[config.mk]
export PLATFORM = ihp-sg13g2
export DESIGN_NAME = dom_and_param
export DESIGN_NICKNAME = d
export VERILOG_FILES = /design/src/rtl/dom_and_param.sv
export SDC_FILE = /design/constraint.sdc
export NUM_CORES = 1
export LEC_CHECK = 0
export BUFFER_PORTS_ARGS = -buffer_cell sg13g2_buf_1
export CAP_MARGIN = 20
export CORE_MARGIN = 24
export CORE_UTILIZATION = 25
export CTS_CLUSTER_SIZE = 7
export DETAILED_ROUTE_END_ITERATION = 8
export GPL_TIMING_DRIVEN = 0
export PLACE_DENSITY = 0.44
export SLEW_MARGIN = 30
export SYNTH_ARGS = -nofsm -noshare
export SYNTH_HDL_FRONTEND = slang
export SYNTH_SLANG_ARGS = --single-unit
[constraint.sdc]
create_clock -name clk_i -period 2.8 [get_ports clk_i]
set_clock_uncertainty 0.2 [all_clocks]
set_input_delay 0.84 -clock clk_i [delete_from_list [all_inputs] [get_ports clk_i]]
set_output_delay 0.84 -clock clk_i [all_outputs]
set_load 0.01 [all_outputs]
[src/rtl/dom_and_param.sv]
// Order-D masked AND gadget (DOM) with valid/ready handshake and optional output stage.
// Every output share is compressed only from registered partial products.

module dom_and_lane #(
    parameter int N = 3,
    parameter int W = 8
) (
    input  logic                clk_i,
    input  logic                rst_ni,
    input  logic                ld,
    input  logic [W-1:0]        x,
    input  logic [N-1:0][W-1:0] y,
    input  logic [N-1:0][W-1:0] zr,
    output logic [W-1:0]        q
);
    // Slot j holds x & y[j] ^ zr[j]; the own-domain slot gets zr = 0 and so holds s.
    logic [N-1:0][W-1:0] c_q;

    always_ff @(posedge clk_i) begin
        if (!rst_ni) begin
            c_q <= '0;
        end else if (ld) begin
            for (int j = 0; j < N; j++) begin
                c_q[j] <= (x & y[j]) ^ zr[j];
            end
        end
    end

    always_comb begin
        q = '0;
        for (int j = 0; j < N; j++) begin
            q = q ^ c_q[j];
        end
    end
endmodule

module dom_and_param #(
    parameter int D       = 2,
    parameter int W       = 8,
    parameter int OUT_REG = 0
) (
    input  logic                       clk_i,
    input  logic                       rst_ni,
    input  logic                       valid_i,
    output logic                       ready_o,
    input  logic [(D+1)*W-1:0]         X_i,
    input  logic [(D+1)*W-1:0]         Y_i,
    input  logic [(D*(D+1)/2)*W-1:0]   Z_i,
    output logic                       valid_o,
    input  logic                       ready_i,
    output logic [(D+1)*W-1:0]         Q_o
);
    localparam int N      = D + 1;
    localparam int NR     = D * (D + 1) / 2;
    localparam int STAGES = (OUT_REG != 0) ? 2 : 1;

    typedef struct packed {
        logic [N-1:0][W-1:0]  x;
        logic [N-1:0][W-1:0]  y;
        logic [NR-1:0][W-1:0] z;
    } dom_req_t;

    // Word shared by the unordered pair (a,b); symmetric in its arguments.
    function automatic int ridx(input int a, input int b);
        int lo, hi;
        lo = (a < b) ? a : b;
        hi = (a < b) ? b : a;
        return lo * N - lo * (lo + 1) / 2 + (hi - lo - 1);
    endfunction

    dom_req_t                      req;
    logic [N-1:0][N-1:0][W-1:0]    zr;
    logic [N-1:0][W-1:0]           q1;
    logic [STAGES:1]               vld_pipe;
    logic                          ld1;

    assign req = {X_i, Y_i, Z_i};
    assign ld1 = valid_i & ready_o;

    for (genvar i = 0; i < N; i++) begin : g_lane
        for (genvar j = 0; j < N; j++) begin : g_z
            if (i == j) begin : g_own
                assign zr[i][j] = '0;
            end else begin : g_cross
                localparam int R = ridx(i, j);
                assign zr[i][j] = req.z[R];
            end
        end

        dom_and_lane #(.N(N), .W(W)) u_lane (
            .clk_i (clk_i),
            .rst_ni(rst_ni),
            .ld    (ld1),
            .x     (req.x[i]),
            .y     (req.y),
            .zr    (zr[i]),
            .q     (q1[i])
        );
    end

    if (OUT_REG == 0) begin : g_out_comb
        assign ready_o = !vld_pipe[1] | ready_i;
        assign valid_o = vld_pipe[1];
        assign Q_o     = q1;

        always_ff @(posedge clk_i) begin
            if (!rst_ni)        vld_pipe[1] <= 1'b0;
            else if (ld1)       vld_pipe[1] <= 1'b1;
            else if (ready_i)   vld_pipe[1] <= 1'b0;
        end
    end else begin : g_out_reg
        logic [N-1:0][W-1:0] q2;
        logic                adv2;

        // Stage 1 may advance whenever stage 2 is empty or draining this cycle.
        assign adv2    = vld_pipe[1] & (!vld_pipe[2] | ready_i);
        assign ready_o = !vld_pipe[1] | adv2;
        assign valid_o = vld_pipe[2];
        assign Q_o     = q2;

        always_ff @(posedge clk_i) begin
            if (!rst_ni) begin
                vld_pipe <= '0;
                q2       <= '0;
            end else begin
                if (ld1)        vld_pipe[1] <= 1'b1;
                else if (adv2)  vld_pipe[1] <= 1'b0;

                if (adv2) begin
                    vld_pipe[2] <= 1'b1;
                    q2          <= q1;
                end else if (ready_i) begin
                    vld_pipe[2] <= 1'b0;
                end
            end
        end
    end
endmodule

; Yosys cells after proc, flatten, opt, wreduce, memory -nomap -nowiden
; Cells that the tools add are included.
[word_totals]
out_inout_bits = 26
regBits = 73
[op_classes]
mux = 2
reduce_logical = 2
bitwise_logic = 23
[ops]
columns = op, count
row1 = $xor 8x8->8, 12
row2 = $and 8x8->8, 9
row3 = $mux 1, 2
row4 = $reduce_bool 2->1, 1
row5 = $and 1x1->1, 1
row6 = $logic_not 1->1, 1
row7 = $or 1x1->1, 1

; Longest topological paths before layout
; Gate-level depths: netlist (run 1).
[depth]
ltp_word = 4
mapped_depth = 7

; By module
; From an unflattened synthesis (run 1), not the netlist that was laid out.
[hier_totals]
cells_unflattened = 443
area_unflattened_um2 = 8331.7
[modules_own_cells]
columns = module, area_per_inst_um2, cells_per_inst, n_inst, seq_area_each_um2
row1 = dom_and_lane, 2741.6, 145, 3, 1175.7
row2 = dom_and_param, 107.0, 8, 1, 49.0

; Worst setup path before layout (run 1)
; Ideal clock, no wire load.
[synth_path]
path_kind = in2out
startpoint = input port ready_i
endpoint = output port ready_o
path_stages = 1
path_slack_ns = 0.800
required_time_ns = 1.760
arrival_time_ns = 0.960
cell_sequence = nand2b_2
[synth_via]
elab_chain_cells = 1
[synth_lines]
columns = element, line
row1 = from (decl), 50  ; input logic ready_i,
row2 = $or 1x1->1, 102  ; assign ready_o = !vld_pipe[1] | ready_i;
row3 = to (decl), 45  ; output logic ready_o,
; Every way passes these cells.

; Worst setup path after layout (run 1)
[layout_path]
startpoint = input port ready_i
endpoint = register g_lane[1].u_lane.c_q[14] (netlist name)
[layout_via]
elab_chain_cells = 2
[layout_lines]
columns = element, line
row1 = $or 1x1->1, 102
row2 = $and 1x1->1, 78  ; assign ld1 = valid_i & ready_o;
row3 = "to (signal, indexed assignment)", 24  ; c_q[j] <= (x & y[j]) ^ zr[j];
row4 = to (decl), 17  ; logic [N-1:0][W-1:0] c_q;
; Every way passes these cells.
; A chain may end at the register's enable or synchronous reset.

==> out/qor.yml, run 1 <==
outcome: "complete, but fails checks"
violations: "fanout limit"
clock_latency_of_the_later_clocked_register_in_the_worst_skew_pair_ns: 0.29
ys_seq_elements: 73
postSynthAreaPerCell_um2: 17.5
crit_arrival_ns: 2.23
crit_required_ns: 2.77
fin_tns_setup_ns: 0
drv_fanout: 1
timing.critical_path.max_delay_family: "buffers and inverters"
buffer_ports.inserted: 100
cell_variety_after_synth: 17
rsz0062_at_grt: "false"
design.portCount: 102
ys_seq_area_share_pct: 49.1
min_period_over_period_pct: 80.7
tritoncts.num_buffers: 17
timing_worst_slew_pin_value_ns: 0.343
crit-reg2reg-launch: "valid_o"
timing.final.crit_period_ns: 2.26
post_route_cells_drive_above_1_share_pct: 5.99
die_footprint_um2: 47800
startpoint_type: "input port"
starting_density_of_the_core_pct: 25.7
critical_path.cell_chain: "buf_1, nand2b_2, and2_1, buf_8, buf_16, buf_1, buf_16, buf_1, nand3_1, a21oi_1"
crit_path_end_kind: "flop"
die_w_um: 219
powerDensity_nw_per_um2: 328
total_leakage_power_nw: 1230
vias_in_the_first_global_route: 3836
layout_setup_ws_ns: 0.541
path_class: "in -> reg"
post_cts_sizing: 0
hold_path_depth: 2
min_from: "g_lane[0].u_lane.c_q[5]"
report.power.total_mw: 3.11
drt_wl_total_mm: 20.2
cell_area_reported_after_detailed_placement_um2: 8690
die_h_um: 219
route.detailed.vias_per_inst: 5.30
metal3_wirelength_mm: 9.38
layout-area-overhead-vs-synth_pct: 30.2
remaining_drc_errors: 0
place_congestion: 0.548
report.final.setup_viol: 0
clockBufferDepth: 2
post_route_metal2_wirelength_mm: 10.8
postRouteAntennaNets: 0
clock.fmax_mhz: 443
via_count: 3363
min_path_type: "reg -> reg"
r2r-end: "g_lane[1].u_lane.c_q[14]"
pin_count_of_the_biggest_net_entering_global_routing: 17
numClockSinks: 73
place_inst: 610
whs_endpoint: "g_lane[0].u_lane.c_q[5]"
crit_path_top_delay_cell: "sg13g2_buf_1"
clock_transition_at_the_register_clock_pins_on_the_worst_setup_and_hold_paths_after_cts_ns: 0.03
wl_metal4_um: 49
ctsHtreeMaxLevel: 4
clk_root_buffer_cell: "sg13g2_buf_8"
post_cts_hold_buffer_count: 0
cap_violations: 0
drt-wirelength-per-cell_um: 31.8
tapCellCount: 0
hold_viol_final: 0
antenna_cells: 0
clock_tree_from_tritoncts: "built"
drv_slew: 0
post_synth_instance_area_um2: 7280
timing.hold.ws_ns: 0.102
global_route_wire_length_before_repair_mm: 29.2
post_placement_setup_slack_ns: 0.225
maxSlewHeadroom_pct: 86.3
grt_overflow_total: 0
drt_first_iter_violations: 112
fillCellCount: 1889
antenna_found_initial: 0
critical_path_cell_count: 10
nets: 705
cp_num_buf_inv: 6
drt_first_pass_iters: 4
layout.core_utilization_pct: 33.4
timing.critical_path.slowest_cell_delay_ns: 0.28
yosysWarnings: 1
track_usage_pct: 5.77
reg2reg_slack_ns: 0.99
worst_ir_drop_vdd_uv: 4560
finalNonFillerCells: 634
timing.reg2reg.worst_path_depth: 9
dp.final_hpwl_mm: 16.4
core_area_um2: 28300
syn-instance-count: 416
path_max_fanout: 8
final_design_area_no_fill_um2: 9470
critical_path.most_common_cell: "sg13g2_buf_1"
postCtsSetupBuffers: 0
num_rows: 44
-- flip-flops by register name, summed over array words and instances (netlist names) --
register / count
g_lane.u_lane.c_q: 72
valid_o: 1
-- synthesized netlist by cell type --
cell             count  area, um^2
sg13g2_buf_8         8         189
sg13g2_nand2b_2      1        14.5
sg13g2_and2_1        1        9.07
sg13g2_xnor2_1      48         697
sg13g2_nand2_2       1        10.9
sg13g2_buf_2         5        45.4
sg13g2_buf_4         4        58.1
sg13g2_dfrbpq_1     73        3580
sg13g2_nand3_1      24         218
sg13g2_inv_1         2        10.9
sg13g2_xor2_1       48         697
sg13g2_tiehi         1        7.26
sg13g2_o21ai_1      48         435
sg13g2_a21oi_1      73         662
sg13g2_buf_1         5        36.3
sg13g2_nand2_1      72         523
sg13g2_buf_16        2        90.7
-- metal layers --
| layer | up-vias | global-route usage, % | share of wire, % |
|---|---|---|---|
| Metal3 | 16 | 9.80 | 46 |
| Metal5 | - | 0 | 0 |
| Metal2 | 1531 | 13.7 | 53 |
| Metal1 | 1816 | - | - |
| Metal4 | 0 | 0 | 0.24 |
-- worst max path at each step --
stage | start | endpoint | slack [ns]
after global routing | ready_i | g_lane[2].u_lane.c_q[23] | 0.46
after detailed placement | ready_i | g_lane[0].u_lane.c_q[7] | 0.23
final | ready_i | g_lane[1].u_lane.c_q[14] | 0.54
after CTS | ready_i | g_lane[0].u_lane.c_q[7] | 0.54
after floorplan | ready_i | ready_o | 0.80
after global placement | ready_i | ready_o | 0.63
-- report_power, final --
| group | switching (mW) | internal [mW] | total (mW) |
|---|---|---|---|
| logic | 0.209 | 0.152 | 0.361 |
| clock network | 0.365 | 0.861 | 1.23 |
| registers | 0.0276 | 1.49 | 1.52 |
| total | 0.602 | 2.51 | 3.11 |
-- worst min-delay path: stages (launching register included) --
cell and delay (ns):
sg13g2_dfrbpq_1 0.18, sg13g2_nand2_1 0.04, sg13g2_a21oi_1 0.05
-- cell usage in the layout (no fill, tap or decap), drive strengths merged --
| cell type | netlist | layout |
|---|---|---|
| and2 | 1 | 1 |
| xnor2 | 48 | 48 |
| a21oi | 73 | 73 |
| nand2 | 73 | 73 |
| nand3 | 24 | 24 |
| dfrbpq | 73 | 73 |
| o21ai | 48 | 48 |
| tiehi | 1 | 73 |
| xor2 | 48 | 48 |
| inv | 2 | 9 |
| buf | 24 | 163 |
| nand2b | 1 | 1 |
-- cell families (layout without fill, tap and decap cells) --
kind of cell / Yosys count / count (layout) / synth area share, %
xor+xnor: 96 / 96 / 19.1
flops: 73 / 73 / 49.1
compound gates: 121 / 121 / 15.1
buf+inv: 26 / 172 / 5.91
other cells: 1 / 73 / 0.0997
simple gates: 99 / 99 / 10.6
-- cell type report --
class | count | area [um^2] | share of cell area, %
Tie cell | 73 | 530 | 5.59
Clock buffer | 17 | 749 | 7.91
Clock inverter | 7 | 38.1 | 0.402
Timing Repair Buffer | 122 | 885 | 9.35
Buffer | 24 | 419 | 4.42
Sequential cell | 73 | 3580 | 37.7
Inverter | 2 | 10.9 | 0.115
Multi-Input combinational cell | 316 | 3270 | 34.5
No activity file was read; power rests on OpenSTA's default activity.
==> run 2, diff against run 1 <==
==> constraint.sdc (replaced) <==
create_clock -name clk_i -period 2.12 [get_ports clk_i]
set_clock_uncertainty 0.2 [all_clocks]
set_input_delay 0.636 -clock clk_i [delete_from_list [all_inputs] [get_ports clk_i]]
set_output_delay 0.636 -clock clk_i [all_outputs]
set_load 0.01 [all_outputs]
==> run 2 against run 1 <==
Against the previous run:
- the run still ends with fanout limit unresolved
- first-iteration DRC count increased by 9.8%
- count of clock-buffer cells in the layout stayed put
- wire length barely moved
- combinational power rose by 32%
- critical path depth shrank 1
- critical path type unchanged
- final cell count unchanged
- worst hold slack about the same
- non-clock buffer count stayed put
- utilization hardly changed
- global-route usage is the same
==> out/qor.yml, run 2 (synthesized netlist as in run 1, its figures left out) <==
cell_area_reported_after_detailed_placement_um2: 8690
powerDensity_nw_per_um2: 433
critical_path.cell_chain: "buf_1, nand2b_2, and2_1, buf_8, buf_16, buf_1, buf_4, buf_1, a21oi_1"
drt_wl_total_mm: 20.2
worst_ir_drop_vdd_uv: 6030
nets: 705
post_cts_hold_buffer_count: 0
postRouteAntennaNets: 0
drt-wirelength-per-cell_um: 31.8
violations: "fanout limit"
report.final.setup_viol: 0
grt_overflow_total: 0
ctsHtreeMaxLevel: 4
registers.top_by_ff_count: "g_lane.u_lane.c_q"
min_path_type: "reg -> reg"
tapCellCount: 0
crit_path_top_delay_cell: "sg13g2_buf_1"
numClockSinks: 73
dp.final_hpwl_mm: 16.4
remaining_drc_errors: 0
track_usage_pct: 5.77
antenna_found_initial: 0
rsz0062_at_grt: "false"
maxSlewHeadroom_pct: 86.5
outcome: "complete, but fails checks"
global_route_wire_length_before_repair_mm: 29.2
timing_worst_slew_pin_value_ns: 0.338
cap_violations: 0
path_class: "in -> reg"
crit-reg2reg-launch: "valid_o"
largest_register_ff_count: 72
critical_path.most_common_cell: "sg13g2_buf_1"
r2r-end: "g_lane[0].u_lane.c_q[21]"
min_period_over_period_pct: 91.5
die_footprint_um2: 47800
layout.core_utilization_pct: 33.4
drv_slew: 0
buffer_ports.inserted: 100
crit_required_ns: 2.08
route.detailed.vias_per_inst: 5.31
final_design_area_no_fill_um2: 9480
drt_first_iter_violations: 123
hold_viol_final: 0
design.portCount: 102
post_route_cells_drive_above_1_share_pct: 6.15
clk_root_buffer_cell: "sg13g2_buf_8"
drv_fanout: 1
layout-area-overhead-vs-synth_pct: 30.2
clockBufferDepth: 2
die_w_um: 219
report.power.total_mw: 4.11
num_rows: 44
starting_density_of_the_core_pct: 25.7
clock.fmax_mhz: 516
clock_latency_of_the_later_clocked_register_in_the_worst_skew_pair_ns: 0.29
die_h_um: 219
via_count: 3366
layout_common_cells: "126 x sg13g2_buf_1, 73 x sg13g2_a21oi_1, 73 x sg13g2_dfrbpq_1, 73 x sg13g2_tiehi, 72 x sg13g2_nand2_1"
timing.critical_path.slowest_cell_delay_ns: 0.26
path_max_fanout: 8
place_congestion: 0.548
timing.final.crit_period_ns: 1.94
commonest_non_fill_non_tap_cell_in_the_layout: "sg13g2_buf_1"
timing.reg2reg.worst_path_depth: 8
core_area_um2: 28300
clock_transition_at_the_register_clock_pins_on_the_worst_setup_and_hold_paths_after_cts_ns: 0.03
startpoint_type: "input port"
drt_first_pass_iters: 4
reg2reg_slack_ns: 0.43
total_leakage_power_nw: 1230
setup.worst_path.start: "ready_i"
clock_tree_from_tritoncts: "built"
vias_in_the_first_global_route: 3836
pin_count_of_the_biggest_net_entering_global_routing: 17
tritoncts.num_buffers: 17
crit_path_end_kind: "flop"
critPathCapture: "g_lane[0].u_lane.c_q[21]"
crit_arrival_ns: 1.90
antenna_cells: 0
## run 2: cell count changes in the layout (fill, tap and decap cells not counted)
cell	before	now
sg13g2_buf_1	127	126
sg13g2_buf_2	5	6
## run 2: how the worst min path moves through the flow
stage | start | to | slack [ns] | depth (start not counted)
floorplan | g_lane[1].u_lane.c_q[15] | g_lane[1].u_lane.c_q[15] | 0.08 | 2
global placement | g_lane[2].u_lane.c_q[16] | g_lane[2].u_lane.c_q[16] | 0.09 | 2
detailed placement | g_lane[0].u_lane.c_q[5] | g_lane[0].u_lane.c_q[5] | 0.1 | 2
CTS | g_lane[0].u_lane.c_q[5] | g_lane[0].u_lane.c_q[5] | 0.11 | 2
global route | g_lane[1].u_lane.c_q[11] | g_lane[1].u_lane.c_q[11] | 0.12 | 2
finish | g_lane[0].u_lane.c_q[5] | g_lane[0].u_lane.c_q[5] | 0.10 | 2
## run 2: per-layer routing
layer   global-route usage (%)  routed length, um  up-vias
Metal1                       -                  -     1816
Metal2                    13.7              10800     1534
Metal3                    9.80               9360       16
Metal4                       0                 46        0
Metal5                       0                  0        -
## run 2: final cells by class
cell class / instances / area, um^2
flip-flops and latches: 73 / 3580
repair buffers: 122 / 887
multi-input cells: 316 / 3270
tie cells: 73 / 530
inverters: 2 / 10.9
clock inverters: 7 / 38.1
clock buffers: 17 / 749
plain buffers: 24 / 419
fillers: 1888 / 18900
## run 2: timing repair
| item | 4_1_cts | 5_1_grt |
|---|---|---|
| setup endpoints to repair | 0 | 7 |
| resized for setup | 0 | 1 |
| setup buffers | 0 | 0 |
## run 2: stage by stage
| step | std cells | setup slack (ns) | setup TNS [ns] | hold WS [ns] |
|---|---|---|---|---|
| floorplan | 488 | 0.528 | 0 | 0.0809 |
| global placement | 588 | 0.360 | 0 | 0.0938 |
| detailed placement | 610 | -0.251 | -4.91 | 0.0975 |
| CTS | 634 | 0.0616 | 0 | 0.105 |
| global route | 634 | 0.0713 | 0 | 0.116 |
| finish | 634 | 0.180 | 0 | 0.102 |
## run 2: where the power goes
group	internal [mW]	total (mW)	switching, mW
logic	0.201	0.478	0.277
registers	1.97	2.01	0.0364
clock network	1.14	1.62	0.480
total	3.31	4.11	0.793
## run 2: critical path, delay by kind of cell
| kind | cells | cell delay [ns] |
|---|---|---|
| and+or+nand+nor | 2 | 0.21 |
| buffers and inverters | 6 | 0.93 |
| AOI/OAI and AO/OA | 1 | 0.13 |
==> run 3, diff against run 2 <==
--- a/config.mk
+++ b/config.mk
@@ -8,11 +8,11 @@
 export BUFFER_PORTS_ARGS = -buffer_cell sg13g2_buf_1
 export CAP_MARGIN = 20
 export CORE_MARGIN = 24
-export CORE_UTILIZATION = 25
+export CORE_UTILIZATION = 55
 export CTS_CLUSTER_SIZE = 7
 export DETAILED_ROUTE_END_ITERATION = 8
 export GPL_TIMING_DRIVEN = 0
-export PLACE_DENSITY = 0.44
+export PLACE_DENSITY = 0.83
 export SLEW_MARGIN = 30
 export SYNTH_ARGS = -nofsm -noshare
 export SYNTH_HDL_FRONTEND = slang
==> run 3 against run 2 <==
Against the previous run:
- the run still ends with fanout limit unresolved
- wire length shrank 11%
- sequential cell count is the same
- maximum frequency grew 0.88%
- count of clock-buffer cells in the layout is the same
- clock power shrank 41%
- non-clock buffer count is the same
- first-iteration DRC count grew 72%
- critical path depth grew 1
- sequential power is essentially flat
- worst setup slack gained 0.017 ns
==> out/qor.yml, run 3 (synthesized netlist as in run 1, its figures left out) <==
post_route_cells_drive_above_1_share_pct: 5.99
antenna_cells: 0
global_route_wire_length_before_repair_mm: 26.7
clock.fmax_mhz: 520
place_congestion: 0.557
r2r-end: "g_lane[0].u_lane.c_q[1]"
antenna_found_initial: 0
powerDensity_nw_per_um2: 376
crit_required_ns: 2.13
clock_tree_from_tritoncts: "built"
numClockSinks: 73
starting_density_of_the_core_pct: 57.9
setup.worst_path.start: "ready_i"
layout_setup_ws_ns: 0.197
post_cts_sizing: 0
drt_wl_total_mm: 17.9
path_class: "in -> reg"
path_max_fanout: 8
crit_path_top_delay_cell: "sg13g2_buf_1"
drt_first_pass_iters: 5
grt_overflow_total: 0
postCtsSetupBuffers: 0
buffer_ports.inserted: 100
clock_power_share_pct: 27.9
wl_metal4_um: 763
power.share.switching_pct: 19.8
netSwitchingPower_uw: 680
critPathCapture: "g_lane[0].u_lane.c_q[1]"
min_from: "g_lane[0].u_lane.c_q[2]"
fin_tns_setup_ns: 0
design.portCount: 102
report.final.setup_viol: 0
outcome: "complete, but fails checks"
metal3_wirelength_mm: 8.07
violations: "fanout limit"
postRouteAntennaNets: 0
registers.top_by_ff_count: "g_lane.u_lane.c_q"
ff_latch_area_um2: 3580
tritoncts.num_buffers: 17
core_area_um2: 12600
ctsHtreeMaxLevel: 4
hold_viol_final: 0
die_w_um: 163
commonest_non_fill_non_tap_cell_in_the_layout: "sg13g2_buf_1"
clk_root_buffer_cell: "sg13g2_buf_4"
layout.core_utilization_pct: 72.5
via_count: 3539
clockBufferDepth: 2
drv_fanout: 1
min_period_over_period_pct: 90.7
die_footprint_um2: 26600
crit_arrival_ns: 1.94
route.detailed.vias_per_inst: 5.58
remaining_drc_errors: 0
area_of_the_multi_input_gates_um2: 3270
drv_slew: 0
track_usage_pct: 9.42
cap_violations: 0
timing.reg2reg.worst_path_depth: 9
reg2reg_slack_ns: 0.39
pin_count_of_the_biggest_net_entering_global_routing: 17
intPower_mw: 2.75
die_h_um: 163
timing.final.crit_period_ns: 1.92
layout_common_cells: "127 x sg13g2_buf_1, 73 x sg13g2_a21oi_1, 73 x sg13g2_dfrbpq_1, 73 x sg13g2_tiehi, 72 x sg13g2_nand2_1"
combinational_cell_fraction_of_total_power_pct: 13.5
fillCellCount: 580
seqPwrFrac_pct: 58.6
clock_latency_of_the_later_clocked_register_in_the_worst_skew_pair_ns: 0.33
rsz0062_at_grt: "false"
clock_transition_at_the_register_clock_pins_on_the_worst_setup_and_hold_paths_after_cts_ns: 0.03
layout-area-overhead-vs-synth_pct: 25.2
vias_in_the_first_global_route: 3746
largest_register_ff_count: 72
worst_ir_drop_vdd_uv: 5820
dp.final_hpwl_mm: 14.2
critical_path.cell_chain: "buf_1, nand2b_2, and2_1, buf_8, buf_16, buf_1, buf_16, buf_1, nand3_1, a21oi_1"
drt-wirelength-per-cell_um: 28.2
timing_worst_slew_pin_value_ns: 0.293
crit-reg2reg-launch: "valid_o"
nets: 705
min_path_type: "reg -> reg"
startpoint_type: "input port"
drt_first_iter_violations: 212
maxSlewHeadroom_pct: 88.3
critical_path.most_common_cell: "sg13g2_buf_1"
total_leakage_power_nw: 270
post_route_metal2_wirelength_mm: 9.04
timing.critical_path.slowest_cell_delay_ns: 0.25
post_cts_hold_buffer_count: 0
crit_path_end_kind: "flop"
report.power.total_mw: 3.43
tapCellCount: 0
post_placement_setup_slack_ns: -0.158
num_rows: 29
## run 3: worst min-delay path by stage
stage	cells after the start	slack, ns	end
floorplan	2	0.08	g_lane[1].u_lane.c_q[15]
global placement	2	0.09	g_lane[0].u_lane.c_q[4]
detailed placement	2	0.1	g_lane[1].u_lane.c_q[14]
CTS	2	0.11	g_lane[1].u_lane.c_q[10]
global route	2	0.12	g_lane[0].u_lane.c_q[3]
finish	2	0.10	g_lane[0].u_lane.c_q[2]
## run 3: layout make-up
type / count / share of cell area (%)
sequential: 73 / 39.2
multi-input combinational: 316 / 35.8
timing repair buffer: 122 / 9.71
tie: 73 / 5.81
buffer: 24 / 4.60
clock buffer: 17 / 4.30
clock inverter: 7 / 0.418
inverter: 2 / 0.119
## run 3: worst max-delay path: cells and delay by family
family | cells | cell delay [ns]
buffers and inverters | 6 | 0.83
AOI/OAI and AO/OA | 1 | 0.10
and+or+nand+nor | 3 | 0.38
## run 3: layer usage
metal   GRT usage [%]  up-vias  part of all wire [%]
Metal4          0.291        0                   4.3
Metal2           23.2     1609                    51
Metal1              -     1817                     -
Metal3           15.1      113                    45
Metal5              0        -                     0
## run 3: stage by stage
step	std cells	hold WS (ns)	instance area, um^2
2_1_floorplan	488	0.0809	7800
3_3_place_gp	588	0.0922	8530
3_5_place_dp	610	0.0979	8690
4_1_cts	634	0.106	9120
5_1_grt	634	0.121	9120
6_report	634	0.103	9120
## run 3: power groups by stage
stage / clock, mW / sequential, mW / combinational [mW]
3_5_place_dp: 0 / 2.03 / 0.461
5_1_grt: 1.03 / 2.02 / 0.514
4_1_cts: 0.970 / 2.01 / 0.466
3_3_place_gp: 0 / 2.02 / 0.436
6_report: 0.955 / 2.01 / 0.463
2_1_floorplan: 0 / 2.02 / 0.272
